**src/rtl/down_timer.sv**
```systemverilog
// -----------------------------------------------------------------------------
// down_timer
//   Loadable, pausable down-counting timer. Counts from a programmed value to 0
//   and pulses tc while showing 0 in RUN. At 0 it then either stops in DONE or
//   auto-reloads and keeps running. Typical uses are a one-shot delay or a
//   periodic tick. With auto_reload and a load value of 2**WIDTH-1, tc repeats
//   every 2**WIDTH cycles.
//
// Ports
//   clk          in   1      single clock, all state updates on posedge
//   reset        in   1      synchronous, active-high reset
//   load         in   1      capture load_val into count and reload register,
//                            abort to IDLE
//   load_val     in   WIDTH  value to load
//   start        in   1      begin counting (accepted in IDLE or DONE only)
//   pause        in   1      level: hold count while high (RUN <-> PAUSED)
//   auto_reload  in   1      level: on reaching 0, reload instead of stopping
//   count        out  WIDTH  current count (registered)
//   tc           out  1      terminal count (registered)
//   busy         out  1      high in RUN or PAUSED
//   done         out  1      high in DONE
// -----------------------------------------------------------------------------
module down_timer #(
  parameter int WIDTH = 4
) (
  input  logic             clk,
  input  logic             reset,
  input  logic             load,
  input  logic [WIDTH-1:0] load_val,
  input  logic             start,
  input  logic             pause,
  input  logic             auto_reload,
  output logic [WIDTH-1:0] count,
  output logic             tc,
  output logic             busy,
  output logic             done
);

  typedef enum logic [1:0] {
    IDLE   = 2'd0,
    RUN    = 2'd1,
    PAUSED = 2'd2,
    DONE   = 2'd3
  } state_t;

  state_t           state;
  state_t           next_state;
  logic [WIDTH-1:0] next_count;
  logic [WIDTH-1:0] reload_reg;

  // Next-state and next-count decode. Priority below reset is
  // load > start > pause > counting. Start is only honoured in IDLE or DONE;
  // in RUN/PAUSED it falls through to the normal run/pause handling. The
  // count never wraps: reaching 0 is resolved by either reloading or
  // stopping in DONE.
  always_comb begin
    next_state = state;
    next_count = count;
    if (load) begin
      next_state = IDLE;
      next_count = load_val;
    end else if (start && (state == IDLE || state == DONE)) begin
      next_state = RUN;
      if (state == DONE) begin
        next_count = reload_reg;
      end
    end else begin
      case (state)
        RUN: begin
          if (pause) begin
            next_state = PAUSED;
          end else if (count != '0) begin
            next_count = count - 1'b1;
          end else if (auto_reload) begin
            next_count = reload_reg;
          end else begin
            next_state = DONE;
          end
        end
        PAUSED: begin
          if (!pause) begin
            next_state = RUN;
          end
        end
        default: begin
          next_state = state;
        end
      endcase
    end
  end

  // State, count, reload register and tc. tc is computed from the values
  // being registered, so it is high exactly in the cycles where RUN shows 0.
  // That single rule also covers the zero-load and paused-at-zero cases.
  always_ff @(posedge clk) begin
    if (reset) begin
      state      <= IDLE;
      count      <= '0;
      reload_reg <= '0;
      tc         <= 1'b0;
    end else begin
      state <= next_state;
      count <= next_count;
      tc    <= (next_state == RUN) && (next_count == '0);
      if (load) begin
        reload_reg <= load_val;
      end
    end
  end

  assign busy = (state == RUN) || (state == PAUSED);
  assign done = (state == DONE);

endmodule

```
**config.mk**
```make
export PLATFORM = asap7
export DESIGN_NAME = down_timer
export DESIGN_NICKNAME = d
export VERILOG_FILES = /design/src/rtl/down_timer.sv
export SDC_FILE = /design/constraint.sdc
export NUM_CORES = 1
export LEC_CHECK = 0
export ABC_CLOCK_PERIOD_IN_PS = 469
export BUFFER_PORTS_ARGS = -buffer_cell BUFx4_ASAP7_75t_R
export CORE_MARGIN = 1.5
export CORE_UTILIZATION = 35
export CORNER = TC
export CTS_BUF_LIST = BUFx2_ASAP7_75t_R
export DETAILED_ROUTE_END_ITERATION = 16
export PLACE_DENSITY = 0.68
export SETUP_SLACK_MARGIN = 5.0
export SYNTH_ARGS = -nofsm -noshare
export SYNTH_HDL_FRONTEND = slang
export SYNTH_SLANG_ARGS = --single-unit
```
**constraint.sdc**
```tcl
# times in ps, capacitances in fF
create_clock -name clk -period 469 [get_ports clk]
set_clock_uncertainty 20 [all_clocks]
set_input_delay 70.35 -clock clk [delete_from_list [all_inputs] [get_ports clk]]
set_output_delay 70.35 -clock clk [all_outputs]
set_load 1 [all_outputs]
```
==> flow_summary.yaml, run 1 <==
power_and_ir_drop:
  pwr-share-clk: 0.266
  switchingPower_mw: 0.0211
  seqPwrFrac: 0.461
  p_leak_nw: 11.0
  combPwrFrac: 0.273
  power_density_nw_per_um2: 5120
  internal_power_mw: 0.0484
  vdd_drop_max_mv: 2.20
  fin_total_pwr_mw: 0.0695
  p_sw_frac: 0.303
timing:
  max_freq_mhz: 3360
  period_needed_ps: 298
  maxSlewViolCount: 0
  min_period_over_period: 0.635
  setup_viol: 0
  worst_slew_pin_slew_ps: 74.7
  grt_setup_unrepaired: "false"
  fin_tns_setup_ps: 0
  finalHoldViolCount: 0
  relSlewSlack: 0.767
  worst_hold_slack_ps: 34.5
critical_path:
  crit_start: "state[1]"
  worstPathMaxFanout: 7
  worstSetupPathType: "register to register"
  crit_arrival_ps: 317
  cp-end-kind: "register"
  crit_path_start_kind: "register"
  r2r_start: "state[1]"
  critPathRequiredTime_ps: 488
global_route:
  gr-total-overflow: 0
  grt_pass1_vias: 852
  grt_first_pass_wirelength_um: 393
  grt_usage: 0.0402
  grt_max_degree: 14
cts:
  numCtsBuffers: 3
  post_cts_resized: 0
  clk_latency_ps: 42
  tritoncts: "done"
  htreeDepth: 1
  postCtsSetupRepairBufs: 0
  ctsHoldBuffers: 0
  clock_sink_count: 11
  clk_pin_slew_ps: 24
  cts_root_buf: "BUFx2"
  clk_path_buf_depth: 2
synthesis:
  ys_types: 27
  ys_seq_area_frac: 0.295
  synth-warning-count: 1
  synth_area_um2: 10.9
  synth_cells: 92
  synth-seq-cells: 11
  synth_nets: 102
  synth.avg_cell_area_um2: 0.118
floorplan:
  die_h_um: 8.57
  rows: 20
  core_area_um2: 29.7
  die_w_um: 8.57
  dieArea_um2: 73.4
  ios: 17
  initial_core_util: 0.365
drt:
  vias: 848
  ant_nets: 0
  first_pass_iters: 2
  wire_per_inst_um: 1.61
  viasPerCell: 5.73
  drt_iter0_markers: 14
  route.m4.wl_um: 25
  wl_m2_um: 92
  wl_um: 239
  wl_m3_um: 114
  drc_errors: 0
layout:
  layout-drive-gt1-share: 0.361
  final-instance-count-excl-fill: 148
  nets: 119
  diodes: 0
  layout_commonest_cell: "BUFx4"
  area.growth.synth_to_final_pct: 25.1
  final_cell_mix: "BUFx4 (16), INVx1 (14), DFFHQNx1 (11)"
flow_run:
  drv_cap: 0
status:
  status: "completed"
place:
  routabilityCongestion: 0.481
  port-buffer-count: 16
  dp.cells: 144
  dp_hpwl_um: 187
worst_hold_path:
  hp-class: "input port to register"
  min-delay-start: "load_val[1]"
final timing paths:
kind | depth (start not counted) | slack (ps) | endpoint
setup / recovery | 6 | 171 | tc
hold / removal | 3 | 35 | reload_reg[1]
setup reg to reg | 6 | 171 | tc
hold reg to reg | 2 | 52 | reload_reg[3]
cell families (layout without fill, tap and decap cells):
family	Yosys count	after routing	synth area share
xor gates and xnor gates	1	1	0.0148
AOI/OAI and AO/OA	31	31	0.319
buffers and inverters	21	37	0.110
and+or+nand+nor	28	28	0.260
DFF	11	11	0.295
synth_stat cells:
cell | instances | share of area
BUFx6f | 1 | 0.013
OA21x2 | 4 | 0.038
OR3x2 | 1 | 0.0094
NOR2x1 | 7 | 0.056
AND4x1 | 1 | 0.0094
AOI21x1 | 7 | 0.075
OR2x6 | 1 | 0.016
AND3x1 | 3 | 0.024
OR3x1 | 3 | 0.024
XOR2x2 | 1 | 0.015
AND5x2 | 1 | 0.027
AO21x1 | 9 | 0.072
INVx4 | 1 | 0.0081
INVx1 | 14 | 0.056
AND5x1 | 1 | 0.011
OR2x2 | 1 | 0.0081
OAI22x1 | 2 | 0.027
INVx2 | 1 | 0.0054
AO22x1 | 2 | 0.024
AND2x2 | 3 | 0.024
INVx3 | 1 | 0.0067
NAND2x1 | 4 | 0.032
BUFx2 | 3 | 0.020
OR4x1 | 2 | 0.019
DFFHQNx1 | 11 | 0.30
AO221x1 | 3 | 0.040
OA211x2 | 4 | 0.043
area by class of cell:
type                       instances  area, µm²
multi-input combinational         60       6.46
inverter                          17      0.831
fill                             171       16.2
timing repair buffer              16       1.63
sequential                        11       3.21
clock buffer                       4      0.292
tap                               40       1.17
metrics by stage:
step | util | worst slack [ps] | area (µm²)
6_report | 0.457 | 171 | 13.6
5_1_grt | 0.457 | 167 | 13.6
4_1_cts | 0.457 | 172 | 13.6
3_5_place_dp | 0.447 | 164 | 13.3
3_3_place_gp | 0.447 | 167 | 13.3
2_1_floorplan | - | 187 | 10.9
per-layer routing:
layer | vias up | GRT usage | share of wire
M3 | 42 | 0.0788 | 0.48
M7 | - | 0 | 0
M2 | 446 | 0.0840 | 0.38
M1 | 350 | - | -
M5 | 0 | 0.00879 | 0.025
M4 | 10 | 0.0238 | 0.10
M6 | 0 | 0 | 0
power groups by stage:
stage | combinational, mW | clock (mW) | sequential [mW]
after floorplan | 0.0144 | 0 | 0.0324
after global placement | 0.0189 | 0 | 0.0331
after detailed placement | 0.0190 | 0 | 0.0331
after CTS | 0.0190 | 0.0186 | 0.0320
after global routing | 0.0198 | 0.0196 | 0.0322
final | 0.0190 | 0.0185 | 0.0321
critical path: stages, from the launching register on:
cell,delay (ps)
DFFHQNx1,83
INVx3,19
OR3x2,48
OR4x1,41
AND2x2,20
AO221x1,34
AND5x2,30
(Power assumes the default switching activity.)
==> inputs of run 2 (changes only) <==
--- a/config.mk
+++ b/config.mk
@@ -5,14 +5,15 @@
 export SDC_FILE = /design/constraint.sdc
 export NUM_CORES = 1
 export LEC_CHECK = 0
-export ABC_CLOCK_PERIOD_IN_PS = 469
+export ABC_AREA = 1
+export ABC_CLOCK_PERIOD_IN_PS = 245
 export BUFFER_PORTS_ARGS = -buffer_cell BUFx4_ASAP7_75t_R
 export CORE_MARGIN = 1.5
 export CORE_UTILIZATION = 35
 export CORNER = TC
 export CTS_BUF_LIST = BUFx2_ASAP7_75t_R
 export DETAILED_ROUTE_END_ITERATION = 16
-export PLACE_DENSITY = 0.68
+export PLACE_DENSITY = 0.7
 export SETUP_SLACK_MARGIN = 5.0
 export SYNTH_ARGS = -nofsm -noshare
 export SYNTH_HDL_FRONTEND = slang
==> constraint.sdc (replaced) <==
# times in ps, capacitances in fF
create_clock -name clk -period 245 [get_ports clk]
set_clock_uncertainty 20 [all_clocks]
set_input_delay 36.75 -clock clk [delete_from_list [all_inputs] [get_ports clk]]
set_output_delay 36.75 -clock clk [all_outputs]
set_load 1 [all_outputs]
==> run 2 against run 1 <==
Net effect:
- the run now ends with negative setup slack unresolved
- area after synthesis rose by 21%
- fmax rose by 11%
- clock power rose by 86%
- sequential share of layout area fell by 6.7 points
- worst setup slack got worse by 190 ps
- synthesized cell count rose by 27%
- combinational power rose to 3.2 times the previous value
- largest cell class unchanged
==> flow_summary.yaml, run 2 <==
status:
  status: "finished with violations"
  violations: "negative setup slack"
cts:
  htreeDepth: 1
  cts_root_buf: "BUFx2"
  numCtsBuffers: 3
  tritoncts: "done"
  clk_pin_slew_ps: 22
  clock_sink_count: 11
  clk_path_buf_depth: 2
  clk_latency_ps: 41
critical_path:
  cp-end-kind: "register"
  worstPathMaxFanout: 4
  critPathRequiredTime_ps: 253
  reg2reg_depth: 9
  crit_path_start_kind: "register"
  worstSetupPathType: "register to register"
  crit_arrival_ps: 276
synthesis:
  synthTopCellsByCount: "INVx1 (17), NOR2x1 (16), NAND2x1 (14), DFFHQNx1 (11)"
  synth_cells: 117
  synth-seq-cells: 11
  synth_nets: 127
  synth_ff_type: "DFFHQNx1"
  ys_types: 19
  synth_top_area_frac: 0.244
  synth_most_common_cell: "INVx1"
  synth-warning-count: 1
  synth_area_um2: 13.1
  async_reset_ff_frac: 0
  synth.top_cells.by_area: "DFFHQNx1 (24%), NOR2x1 (11%), NAND2x1 (9.3%)"
  synth.avg_cell_area_um2: 0.112
  ys_seq_area_frac: 0.244
  yosysTopAreaCell: "DFFHQNx1"
timing:
  min_period_over_period: 1.09
  finalHoldViolCount: 0
  period_needed_ps: 267
  fin_tns_setup_ps: -84.1
  worst_slew_pin_slew_ps: 43.9
  setup_ws_ps: -22.2
  maxSlewViolCount: 0
  setup_viol: 5
  worst_hold_slack_ps: 15.2
  grt_setup_unrepaired: "true"
  relSlewSlack: 0.863
  max_freq_mhz: 3740
place:
  placed_area_um2: 17.8
  port-buffer-count: 16
  dp.cells: 195
  dp_hpwl_um: 239
  routabilityCongestion: 0.490
  post-place-ws_ps: -28.6
drt:
  first_pass_iters: 2
  vias: 1060
  drt_iter0_markers: 10
  wl_m2_um: 110
  route.m4.wl_um: 15
  wl_um: 285
  wl_m3_um: 151
  drc_errors: 0
  wire_per_inst_um: 1.40
  ant_nets: 0
  viasPerCell: 5.20
floorplan:
  die_h_um: 9.13
  rows: 22
  ios: 17
  initial_core_util: 0.362
  dieArea_um2: 83.3
  die_w_um: 9.13
  core_area_um2: 36.2
global_route:
  gr-total-overflow: 0
  grt_first_pass_wirelength_um: 490
  grt_max_degree: 8
  grt_usage: 0.0440
  grt_pass1_vias: 1094
power_and_ir_drop:
  power_density_nw_per_um2: 8100
  switchingPower_mw: 0.0517
  pwr-share-clk: 0.223
  p_sw_frac: 0.334
  internal_power_mw: 0.103
  combPwrFrac: 0.397
  fin_total_pwr_mw: 0.155
  seqPwrFrac: 0.380
  p_leak_nw: 18.2
  vdd_drop_max_mv: 2.13
worst_hold_path:
  hp-class: "input port to register"
  holdPathStages: 3
flow_run:
  drv_cap: 0
layout:
  layout-drive-gt1-share: 0.431
  finalInstanceArea_um2: 19.1
  area.growth.synth_to_final_pct: 45.5
  fin_util: 0.527
  layout_commonest_cell: "BUFx3"
  nFillCells: 197
  diodes: 0
  nets: 171
  final-instance-count-excl-fill: 204
  final_cell_mix: "BUFx3 (21), INVx1 (15), BUFx4 (14)"
-- run 2: changes by cell type after synthesis, sizes merged, moves of 4 or more --
cell	change
NAND2	+11
NOR2	+12
OA211	-4
OAI21	+10
OR3	-4
-- run 2: cell type report --
type                    count  area [µm²]  area share
well taps                  44        1.28      0.0671
flip-flops and latches     11        3.22       0.169
repair buffers             43        4.43       0.232
inverters                  20       0.962      0.0503
multi-input cells          82        8.92       0.467
clock buffers               4       0.292      0.0153
-- run 2: final timing paths --
path	startpoint	end	slack, ps
max	state[0]	count[0]	-22
min	reset	count[2]	15
max reg2reg	state[0]	count[0]	-22
min reg2reg	reload_reg[2]	reload_reg[2]	48
-- run 2: cell families after synthesis --
group,after synthesis,share of synthesized area
and+or+nand+nor,46,0.352
AOI/OAI and AO/OA,36,0.300
buffers and inverters,24,0.104
DFF,11,0.244
-- run 2: per-layer routing --
layer,part of all wire,up-vias,track usage
M3,0.53,34,0.0946
M5,0.028,0,0.0158
M7,0,-,0
M4,0.053,11,0.0124
M6,0,0,0
M1,-,458,-
M2,0.39,557,0.0891
-- run 2: power by group through the flow --
stage / combinational [mW] / sequential, mW / clock (mW)
3_3_place_gp: 0.0567 / 0.0607 / 0
3_5_place_dp: 0.0573 / 0.0608 / 0
4_1_cts: 0.0596 / 0.0589 / 0.0348
5_1_grt: 0.0642 / 0.0590 / 0.0366
6_report: 0.0614 / 0.0589 / 0.0345
2_1_floorplan: 0.0366 / 0.0610 / 0
-- run 2: critical path, stage by stage (launching register included) --
cell	delay, ps
DFFHQNx2	74
NOR2x2	22
BUFx3	24
INVx3	9
AOI21x1	16
AO21x1	28
OAI21x1	15
AOI21x1	14
BUFx3	21
NOR2x1	9
-- run 2: timing repair --
item                       CTS  global route
hold endpoints to repair     0             0
pin swaps                    3             3
setup buffers                5             0
gates resized for setup      6             7
setup endpoints to repair    8             8
hold buffers                 0             0
